--- src/rtl/pwm_capture_pkg.sv ---
`default_nettype none
// +----------------------------------------------------------------------------+
// | Module   : pwm_capture_pkg                                                 |
// | Purpose  : Shared definitions for the PWM capture block: pi1 bus op codes, |
// |            write-command codes, RW read-selector codes, channel state      |
// |            encoding and a constant-evaluable clog2 helper.                 |
// | Ports    : none (package)                                                  |
// | Revision : 1.0  initial release                                            |
// +----------------------------------------------------------------------------+
package pwm_capture_pkg;

    // pi1 bus operations
    localparam logic [1:0] PINOOP = 2'b00;
    localparam logic [1:0] PIWROP = 2'b01;
    localparam logic [1:0] PIRDOP = 2'b10;
    localparam logic [1:0] PIRWOP = 2'b11;

    // Write commands (data_i[1:0] of a WR)
    localparam logic [1:0] CMD_SELECT = 2'b00;
    localparam logic [1:0] CMD_CLEAR  = 2'b01;

    // Read selectors (data_i[1:0] of a RW)
    localparam logic [1:0] RWSEL_PERIOD = 2'b00;
    localparam logic [1:0] RWSEL_HIGH   = 2'b01;
    localparam logic [1:0] RWSEL_STATUS = 2'b10;
    localparam logic [1:0] RWSEL_ZERO   = 2'b11;

    // Per-channel measurement state
    typedef enum logic [0:0] {
        ST_WAIT = 1'b0,
        ST_RUN  = 1'b1
    } chan_state_e;

    // Ceiling log2, usable in parameter expressions
    function automatic int clog2(input int value);
        int result;
        result = 0;
        while ((1 << result) < value) begin
            result = result + 1;
        end
        return result;
    endfunction

endpackage
`default_nettype wire

--- src/rtl/pwm_capture_chan.sv ---
`default_nettype none
// +----------------------------------------------------------------------------+
// | Module   : pwm_capture_chan                                                |
// | Purpose  : One capture channel. Synchronises an asynchronous PWM input,    |
// |            detects edges and measures period and high time in clk cycles. |
// | Ports    : clk_i      clock                                               |
// |            rst_i      asynchronous active-low reset                       |
// |            pwm_i      asynchronous PWM input                              |
// |            clr_i      clear ovf/valid and force WAIT                      |
// |            ovf_clr_i  clear sticky overflow (a new overflow wins)         |
// |            level_o    synchronised input level                            |
// |            run_o      channel is measuring                                |
// |            valid_o    period/high hold a complete measurement             |
// |            ovf_o      sticky overflow flag                                |
// |            period_o   last measured period                                |
// |            high_o     last measured high time                             |
// | Revision : 1.0  initial release                                            |
// +----------------------------------------------------------------------------+
module pwm_capture_chan
    import pwm_capture_pkg::*;
#(
    parameter int CW = 30
) (
    input  logic          clk_i,
    input  logic          rst_i,
    input  logic          pwm_i,
    input  logic          clr_i,
    input  logic          ovf_clr_i,
    output logic          level_o,
    output logic          run_o,
    output logic          valid_o,
    output logic          ovf_o,
    output logic [CW-1:0] period_o,
    output logic [CW-1:0] high_o
);

    localparam logic [CW-1:0] c_CNT_MAX = '1;

    logic          sync1_q;
    logic          sync_q;
    logic          hist_q;
    chan_state_e   state_q;
    logic [CW-1:0] cnt_q;
    logic [CW-1:0] period_q;
    logic [CW-1:0] high_q;
    logic          valid_q;
    logic          ovf_q;

    logic          w_rise;
    logic          w_fall;
    logic          w_cnt_max;
    logic [CW-1:0] w_cnt_inc;

    assign w_rise    = sync_q & ~hist_q;
    assign w_fall    = ~sync_q & hist_q;
    assign w_cnt_max = (cnt_q == c_CNT_MAX);
    // cnt counts cycles since the rise minus one, so +1 gives the length
    assign w_cnt_inc = cnt_q + CW'(1);

    always_ff @(posedge clk_i or negedge rst_i) begin
        if (!rst_i) begin
            sync1_q  <= 1'b0;
            sync_q   <= 1'b0;
            hist_q   <= 1'b0;
            state_q  <= ST_WAIT;
            cnt_q    <= '0;
            period_q <= '0;
            high_q   <= '0;
            valid_q  <= 1'b0;
            ovf_q    <= 1'b0;
        end else begin
            sync1_q <= pwm_i;
            sync_q  <= sync1_q;
            hist_q  <= sync_q;

            if (clr_i) begin
                state_q <= ST_WAIT;
                cnt_q   <= '0;
                valid_q <= 1'b0;
                ovf_q   <= 1'b0;
            end else begin
                // Status-read clear; any overflow set below overrides it
                if (ovf_clr_i) begin
                    ovf_q <= 1'b0;
                end

                case (state_q)
                    ST_WAIT: begin
                        cnt_q <= '0;
                        if (w_rise) begin
                            state_q <= ST_RUN;
                        end
                    end
                    ST_RUN: begin
                        if (w_rise) begin
                            cnt_q   <= '0;
                            valid_q <= 1'b1;
                            if (w_cnt_max) begin
                                // Period would wrap: clamp and flag
                                period_q <= c_CNT_MAX;
                                ovf_q    <= 1'b1;
                            end else begin
                                period_q <= w_cnt_inc;
                            end
                        end else begin
                            if (w_fall) begin
                                high_q <= w_cnt_max ? c_CNT_MAX : w_cnt_inc;
                            end
                            if (w_cnt_max && !w_fall) begin
                                // Input stuck: abandon the measurement
                                state_q  <= ST_WAIT;
                                cnt_q    <= '0;
                                period_q <= '0;
                                high_q   <= '0;
                                valid_q  <= 1'b0;
                                ovf_q    <= 1'b1;
                            end else if (!w_cnt_max) begin
                                cnt_q <= w_cnt_inc;
                            end
                        end
                    end
                    default: begin
                        state_q <= ST_WAIT;
                    end
                endcase
            end
        end
    end

    assign level_o  = sync_q;
    assign run_o    = (state_q == ST_RUN);
    assign valid_o  = valid_q;
    assign ovf_o    = ovf_q;
    assign period_o = period_q;
    assign high_o   = high_q;

endmodule
`default_nettype wire

--- src/rtl/pwm_capture.sv ---
`default_nettype none
// +----------------------------------------------------------------------------+
// | Module   : pwm_capture                                                     |
// | Purpose  : Multi-channel PWM input decoder on the pi1 bus. Software picks  |
// |            a channel, then reads coherent period/high pairs and status.   |
// | Ports    : clk_i        clock                                             |
// |            rst_i        asynchronous active-low reset                     |
// |            pi1_op_i     bus op (NOP/WR/RD/RW)                             |
// |            pi1_addr_i   unused (single-word map)                          |
// |            pi1_data_i   command word                                      |
// |            pi1_data_o   registered response                               |
// |            pi1_sel_i    unused                                            |
// |            pi1_rdy_o    always ready                                      |
// |            pi1_mapsz_o  map size, one word                                |
// |            pwm_i        asynchronous PWM inputs                           |
// | Revision : 1.0  initial release                                            |
// +----------------------------------------------------------------------------+
module pwm_capture
    import pwm_capture_pkg::*;
#(
    parameter int PWM_COUNT = 8,
    parameter int CLKFREQ   = 1,
    parameter int ARCHBITSZ = 32,
    localparam int ADDRBITSZ = ARCHBITSZ - clog2(ARCHBITSZ / 8)
) (
    input  logic                     clk_i,
    input  logic                     rst_i,
    input  logic [1:0]               pi1_op_i,
    input  logic [ADDRBITSZ-1:0]     pi1_addr_i,
    input  logic [ARCHBITSZ-1:0]     pi1_data_i,
    output logic [ARCHBITSZ-1:0]     pi1_data_o,
    input  logic [ARCHBITSZ/8-1:0]   pi1_sel_i,
    output logic                     pi1_rdy_o,
    output logic [ADDRBITSZ-1:0]     pi1_mapsz_o,
    input  logic [PWM_COUNT-1:0]     pwm_i
);

    localparam int c_CW    = ARCHBITSZ - 2;
    localparam int c_SELW  = (PWM_COUNT > 1) ? clog2(PWM_COUNT) : 1;
    localparam int c_NSLOT = 1 << c_SELW;
    localparam logic [ARCHBITSZ-1:0] c_CLKFREQ = ARCHBITSZ'(CLKFREQ);

    logic [c_SELW-1:0]    sel_q,    sel_d;
    logic [c_CW-1:0]      shadow_q, shadow_d;
    logic [ARCHBITSZ-1:0] data_q,   data_d;

    // Slot arrays are padded to a power of two so an out-of-range select
    // lands on a tied-off slot and reads zero.
    logic [c_NSLOT-1:0][c_CW-1:0] w_period;
    logic [c_NSLOT-1:0][c_CW-1:0] w_high;
    logic [c_NSLOT-1:0]           w_level;
    logic [c_NSLOT-1:0]           w_run;
    logic [c_NSLOT-1:0]           w_valid;
    logic [c_NSLOT-1:0]           w_ovf;
    logic [PWM_COUNT-1:0]         w_clr;
    logic [PWM_COUNT-1:0]         w_ovf_clr;

    logic w_clr_cmd;
    logic w_stat_rd;
    logic w_unused;

    assign w_clr_cmd = (pi1_op_i == PIWROP) && (pi1_data_i[1:0] == CMD_CLEAR);
    assign w_stat_rd = (pi1_op_i == PIRWOP) && (pi1_data_i[1:0] == RWSEL_STATUS);

    for (genvar gi = 0; gi < c_NSLOT; gi++) begin : g_slot
        if (gi < PWM_COUNT) begin : g_chan
            assign w_clr[gi]     = w_clr_cmd & (sel_q == c_SELW'(gi));
            assign w_ovf_clr[gi] = w_stat_rd & (sel_q == c_SELW'(gi));

            pwm_capture_chan #(
                .CW(c_CW)
            ) u_chan (
                .clk_i     (clk_i),
                .rst_i     (rst_i),
                .pwm_i     (pwm_i[gi]),
                .clr_i     (w_clr[gi]),
                .ovf_clr_i (w_ovf_clr[gi]),
                .level_o   (w_level[gi]),
                .run_o     (w_run[gi]),
                .valid_o   (w_valid[gi]),
                .ovf_o     (w_ovf[gi]),
                .period_o  (w_period[gi]),
                .high_o    (w_high[gi])
            );
        end else begin : g_pad
            assign w_level[gi]  = 1'b0;
            assign w_run[gi]    = 1'b0;
            assign w_valid[gi]  = 1'b0;
            assign w_ovf[gi]    = 1'b0;
            assign w_period[gi] = '0;
            assign w_high[gi]   = '0;
        end
    end

    always_comb begin
        data_d   = data_q;
        sel_d    = sel_q;
        shadow_d = shadow_q;
        case (pi1_op_i)
            PIWROP: begin
                data_d = c_CLKFREQ;
                if (pi1_data_i[1:0] == CMD_SELECT) begin
                    sel_d = pi1_data_i[c_SELW+1:2];
                end
            end
            PIRDOP: begin
                data_d = ARCHBITSZ'(w_level);
            end
            PIRWOP: begin
                case (pi1_data_i[1:0])
                    RWSEL_PERIOD: begin
                        data_d   = {w_period[sel_q], 2'b00};
                        // Latch high time now so the pair read later is coherent
                        shadow_d = w_high[sel_q];
                    end
                    RWSEL_HIGH: begin
                        data_d = {shadow_q, 2'b00};
                    end
                    RWSEL_STATUS: begin
                        data_d = ARCHBITSZ'({w_ovf[sel_q], w_valid[sel_q],
                                             w_level[sel_q], w_run[sel_q]});
                    end
                    default: begin
                        data_d = '0;
                    end
                endcase
            end
            default: begin
                data_d = data_q;
            end
        endcase
    end

    always_ff @(posedge clk_i or negedge rst_i) begin
        if (!rst_i) begin
            sel_q    <= '0;
            shadow_q <= '0;
            data_q   <= '0;
        end else begin
            sel_q    <= sel_d;
            shadow_q <= shadow_d;
            data_q   <= data_d;
        end
    end

    assign pi1_data_o  = data_q;
    assign pi1_rdy_o   = 1'b1;
    assign pi1_mapsz_o = ADDRBITSZ'(1);

    // Address, byte selects and upper command bits carry no meaning here
    assign w_unused = ^{pi1_addr_i, pi1_sel_i, pi1_data_i};

endmodule
`default_nettype wire

--- config.mk ---
export PLATFORM = asap7
export DESIGN_NAME = pwm_capture
export DESIGN_NICKNAME = d
export VERILOG_FILES = /design/src/rtl/pwm_capture_pkg.sv /design/src/rtl/pwm_capture_chan.sv /design/src/rtl/pwm_capture.sv
export SDC_FILE = /design/constraint.sdc
export NUM_CORES = 2
export LEC_CHECK = 0
export BUFFER_PORTS_ARGS = -buffer_cell BUFx2_ASAP7_75t_R
export CAP_MARGIN = 20
export CORE_MARGIN = 0.75
export CORE_UTILIZATION = 60
export CORNER = TC
export DETAILED_ROUTE_END_ITERATION = 10
export PLACE_DENSITY = 0.79
export RECOVER_POWER = 100
export SLEW_MARGIN = 20
export SYNTH_ARGS = -nofsm -noshare
export SYNTH_HDL_FRONTEND = slang
export SYNTH_SLANG_ARGS = --single-unit
--- constraint.sdc ---
# times in ps, capacitances in fF
create_clock -name clk_i -period 750 [get_ports clk_i]
set_input_delay 0 -clock clk_i [delete_from_list [all_inputs] [get_ports clk_i]]
set_output_delay 0 -clock clk_i [all_outputs]
set_load 5 [all_outputs]
## After elaboration in Yosys (flattened, before gate mapping)

Index checks and enable logic that the tools add are counted.

- Output and inout port bits: 63
- Bits in registers: 833

- Equality and inequality tests: 28
- $add $sub $neg: 8
- Reductions and logical operators: 79
- $lt $le $gt $ge: 1
- Bitwise logic cells: 72
- Muxes and demuxes: 214

Operators with widths:

| cell | number |
|---|---|
| 2-to-1 mux 30 bit | 74 |
| case mux 30 bit (2 select lines) | 8 |
| adder 30 x 1 -> 30 bit, second input constant | 8 |
| equality test 30 bit, second input constant | 8 |
| case mux 32 bit (3 select lines) | 2 |
| binary-select mux 30 bit (select 3 bit) | 2 |
| 2-to-1 mux 1 bit | 116 |
| nonzero test 2 bit | 24 |
| inequality test 5 x 4 -> 1 bit, second input constant | 8 |
| inverter 1 bit | 40 |
| AND 1 bit | 32 |
| AND reduction 4 bit | 8 |
| nonzero test 3 bit | 9 |
| AND reduction 3 bit | 8 |
| AND reduction 2 bit | 10 |
| case mux 1 bit (2 select lines) | 8 |
| binary-select mux 1 bit (select 3 bit) | 4 |
| equality test 3 bit, second input constant | 4 |
| logical AND 1 bit | 10 |
| logical NOT 1 bit | 8 |
| equality test 2 bit, second input constant | 3 |
| equality test 3 x 2 -> 1 bit, second input constant | 2 |
| equality test 2 x 1 -> 1 bit, second input constant | 2 |
| less-than comparator 3 x 4 -> 1 bit, second input constant | 1 |
| 3 further kinds | 3 |

## Longest topological paths before layout

- Depth in word-level cells: 8
- Mapped depth: 10
- Mapped depth without buffers: 6

## Cells and area by module

A second synthesis with hierarchy kept.

- Cells, all modules: 4,247
- Area, all modules: 658.797 µm²

By module, submodules not included:

| module | cells each | area an instance (µm²) | sequential area each (µm²) | instances |
|---|---|---|---|---|
| pwm_capture_chan at g_slot[0].g_chan.u_chan ... | 394 | 67.403 | 36.392 | 7 |
| pwm_capture | 1,077 | 120.008 | 24.640 | 1 |
| pwm_capture_chan at g_slot[7].g_chan.u_chan | 412 | 66.966 | 36.392 | 1 |

## Worst setup path before layout

Ideal clock, no wire load.

- Kind: register to register
- Start: register g_slot[4].g_chan.u_chan.cnt_q[0]
- End: register g_slot[4].g_chan.u_chan.high_q[15]
- Arrival: 370.7 ps
- Clock period less this slack: 397.8 ps
- Setup slack: 352.2 ps
- Data required time: 722.9 ps
- Stages on the path, launching flop included: 10
- Setup time: 27.1 ps
- Cell sequence: DFFASRHQNx1 -> OR5x1 -> OR3x1 -> BUFx2 -> OR3x1 -> NOR2x1 -> BUFx2 -> BUFx2 -> NOR2x1 -> OAI22x1

- Longest elaborated chain between the ends: 4
- Elaborated cells between the ends (all ways): 8
- Classes of those cells: add/sub: 1; eq/ne: 1; mux: 3; reduce/logical: 3

Ends and longest elaborated chain:

| element | RTL line | RTL |
|---|---|---|
| from (decl) | pwm_capture_chan.sv:43 | `logic [CW-1:0] cnt_q;` |
| from (signal assigned) | pwm_capture_chan.sv:118 | `cnt_q <= w_cnt_inc;` |
| adder 30 x 1 -> 30 bit / equality test 30 bit (equally long branches) | pwm_capture_chan.sv:58, pwm_capture_chan.sv:56 |  |
| 2-to-1 mux 30 bit / logical AND 1 bit (equally long branches) | pwm_capture_chan.sv:107, pwm_capture_chan.sv:109 |  |
| 2-to-1 mux 30 bit / nonzero test 2 bit (equally long branches) | - |  |
| 2-to-1 mux 30 bit / AND reduction 4 bit (equally long branches) | - |  |
| to (signal assigned) | pwm_capture_chan.sv:107 | `high_q <= w_cnt_max ? c_CNT_MAX : w_cnt_inc;` |
| to (decl) | pwm_capture_chan.sv:45 | `logic [CW-1:0] high_q;` |

Parallel ways exist; a longest one is shown, timed or not. The select of a mux whose other input is x is not followed.
A chain may end at the register's enable or synchronous reset.

## Worst setup path in the final report

- Start: register sel_q[0]
- End: register data_q[4], in the netlist pi1_data_o[4]

- Longest elaborated chain between the ends: 4

Ends and longest elaborated chain:

| element | RTL line | RTL |
|---|---|---|
| from (decl) | pwm_capture.sv:43 | `logic [c_SELW-1:0] sel_q, sel_d;` |
| from (signal assigned) | pwm_capture.sv:140 | `sel_q <= sel_d;` |
| binary-select mux 30 bit (select 3 bit) | pwm_capture.sv:112 | `data_d = {w_period[sel_q], 2'b00};` |
| 2-to-1 mux 30 bit (not written as such) | pwm_capture.sv:112 |  |
| case mux 32 bit (3 select lines) | pwm_capture.sv:110 | `case (pi1_data_i[1:0])` |
| case mux 32 bit (3 select lines) | pwm_capture.sv:99 | `case (pi1_op_i)` |
| to (signal assigned) | pwm_capture.sv:142 | `data_q <= data_d;` |
| to (decl) | pwm_capture.sv:45 | `logic [ARCHBITSZ-1:0] data_q, data_d;` |

Every way passes these cells. The select of a mux whose other input is x is not followed.

==> results_dict.tcl <==
set metrics [dict create \
    worstMarginPinSlew_ps 614 \
    nets 4911 \
    hold_violations 0 \
    max_freq_mhz 1690 \
    hp-class "input pin to flop" \
    p_leak_nw 472 \
    dpl.hpwl_um 11200 \
    fp.dieW_um 34.1 \
    cts_tree "done" \
    status "finished with violations" \
    critPathCaptureType "flop" \
    num_io_pins 141 \
    clkLatencyLatePin_ps 109 \
    cts_buffers 46 \
    via_count 45500 \
    ir_drop_mv 2.81 \
    synth_area_leader_cell "DFFASRHQNx1" \
    drv_cap 1 \
    cts.sinks 833 \
    portBuffers 48 \
    globalRouteOverflowTotal 0 \
    min_period_ps 592 \
    antenna_cells 0 \
    crit_family "buffers and inverters" \
    synth_cells 4065 \
    post_drt_wl_per_cell_um 3.12 \
    grt_usage 0.162 \
    cp_num_buf_inv 3 \
    power_mw 2.84 \
    yosys_warnings 1 \
    grt_max_degree 161 \
    area_growth_pct 8.96 \
    clk_pin_slew_ps 18 \
    wirelength_um 16100 \
    slowest_stage "BUFx2" \
    synth_commonest_cells "DFFASRHQNx1, AO21x1, NOR2x1" \
    multi_input_area_um2 285 \
    hold_ws_ps 8.90 \
    finalSetupViolCount 0 \
    grt_pass1_wl_um 23300 \
    synth_flop_cell "DFFASRHQNx1" \
    final_util 0.658 \
    regArea_um2 316 \
    gpl.final_weighted_congestion 0.637 \
    drv_slew 461 \
    synth_area_um2 637 \
    arrival_ps 692 \
    timing.setup.tns_ps 0 \
    die-area_um2 1160 \
    path_class "flop to flop" \
    synthTopCellsByArea "DFFASRHQNx1, OAI22x1, AO21x1, NOR2x1, BUFx2" \
    viasPerCell 8.80 \
    rsz0062_at_grt "no" \
    drt-initial-drc-count 1596 \
    postCtsHoldBufs 99 \
    cp_cell_sequence "BUFx2, OR2x2, BUFx2, OA222x2, NAND2x1, AO32x1, AO21x1, BUFx2" \
    period_share 0.789 \
    cts_buffer_depth 3 \
    fin_cells 5170 \
    violations "max-capacitance violations, max-slew violations" \
    finClkSkew_ps 12.9 \
    power_density_nw_per_um2 4090 \
    setup.worst_path.start_class "flop" \
    ys_types 42 \
    crit_top_cell "BUFx2" \
    die_h_um 34.1 \
    critical_path.max_fanout 56 \
    detail-route-antenna-nets 0 \
    first_pass_iters 6 \
    synth_seq_cells 833 \
    nFillCells 5312 \
    grt_pass1_vias 37700 \
    seq_area_frac_synth 0.496 \
    yosysMostFrequentCell "DFFASRHQNx1" \
    max_stage_delay_ps 136 \
    clockRootBuffer "BUFx8" \
    async_reset_ff_frac 1.00 \
    floorplan.rows 120 \
    drive_above_1_share 0.195 \
    synth_top_area_frac 0.496 \
    ctsHtreeMaxLevel 2 \
    cp.required_ps 850 \
    route.detailed.drc 0 \
    coreArea_um2 1060 \
    dp_cells 4978 \
    relSlewSlack -0.920 \
    start_util 0.604 \
    syn_avg_cell_area_um2 0.157 \
    postCtsSetupBuffers 0 \
]
placed cells by master (no fill, tap or decap), types with 12 or more instances in the layout:
cell         instances
OAI22x1            325
DFFASRHQNx1        833
AOI21x1             36
OR3x1              213
AO22x1              85
AO221x1             39
NAND2x1            123
XOR2x2             101
OA222x2             16
AO21x1             423
AND3x1              14
AND2x2             164
BUFx16f             45
OA211x2             73
NOR2x1             334
XNOR2x2             31
OR2x2              118
INVx1              235
TIEHIx1            835
TIELOx1             29
NOR3x1              13
AO32x1             116
BUFx3               13
BUFx8               14
BUFx2              187
BUFx10              12
OR5x1               28
OA21x2             148
OAI21x1            147
OR4x1               75
final cells by class:
cell class                      count  area share
Tap cell                          301      0.0126
Inverter                          238      0.0151
Sequential cell                   833       0.455
Clock inverter                      9     0.00155
Multi-Input combinational cell   2648       0.411
Timing Repair Buffer              202      0.0226
Tie cell                          864      0.0544
Clock buffer                       75      0.0279
sequential cells by signal, summed over array words and instances, names as in the netlist, 8 cells and up:
signal,flops
pi1_data_o,32
g_slot.g_chan.u_chan.sync1_q,8
shadow_q,30
g_slot.g_chan.u_chan.high_o,240
g_slot.g_chan.u_chan.level_o,8
g_slot.g_chan.u_chan.valid_o,8
g_slot.g_chan.u_chan.run_o,8
g_slot.g_chan.u_chan.ovf_o,8
g_slot.g_chan.u_chan.cnt_q,240
g_slot.g_chan.u_chan.hist_q,8
g_slot.g_chan.u_chan.period_o,240
kinds of logic (layout without fill, tap and decap cells):
| logic type | count (synthesis) | in the layout | share of synthesized area |
|---|---|---|---|
| other cells | 2 | 864 | 0.000137 |
| compound gates | 1421 | 1421 | 0.259 |
| buf+inv | 582 | 524 | 0.0565 |
| simple gates | 1092 | 1092 | 0.155 |
| flops | 833 | 833 | 0.496 |
| fa+ha+maj | 3 | 3 | 0.000618 |
| xor+xnor | 132 | 132 | 0.0332 |
final timing paths:
check / endpoint / slack, ps / start / cells after the start
setup / recovery: pi1_data_o[4] / 158 / sel_q[0] / 8
hold / removal: pi1_data_o[3] / 9 / pi1_op_i[1] / 7
setup reg to reg: pi1_data_o[4] / 158 / sel_q[0] / 8
hold reg to reg: g_slot[0].g_chan.u_chan.level_o / 43 / g_slot[0].g_chan.u_chan.sync1_q / 1
max in group asynchronous: g_slot[5].g_chan.u_chan.cnt_q[21] / 210 / rst_i / 9
min in group asynchronous: g_slot[2].g_chan.u_chan.ovf_o / 51 / rst_i / 6
per-stage QoR:
step	setup slack (ps)	cell area [um2]
6_report	158	694
2_1_floorplan	352	675
3_5_place_dp	220	666
3_3_place_gp	213	666
5_1_grt	156	694
4_1_cts	213	694
layer usage:
| metal | GRT usage | up-vias | wire length, um |
|---|---|---|---|
| M7 | 0 | - | 0 |
| M6 | 0 | 0 | 4 |
| M5 | 0.0228 | 6 | 343 |
| M4 | 0.0683 | 300 | 3220 |
| M3 | 0.311 | 4645 | 7700 |
| M2 | 0.403 | 25400 | 4870 |
| M1 | - | 15100 | - |
worst register-to-register path: stages, from the launching register on:
cell and delay (ps):
DFFASRHQNx1 75, BUFx2 104, OR2x2 55, BUFx2 136, OA222x2 114, NAND2x1 12
AO32x1 44, AO21x1 24, BUFx2 20
where the power goes:
| group | switching [mW] | internal (mW) | total, mW | leakage (nW) |
|---|---|---|---|---|
| Sequential | 0.0923 | 0.961 | 1.05 | 123 |
| Combinational | 0.469 | 0.298 | 0.768 | 318 |
| Clock | 0.472 | 0.544 | 1.02 | 30.9 |
Note: power is estimated with default switching activity, not from simulation.
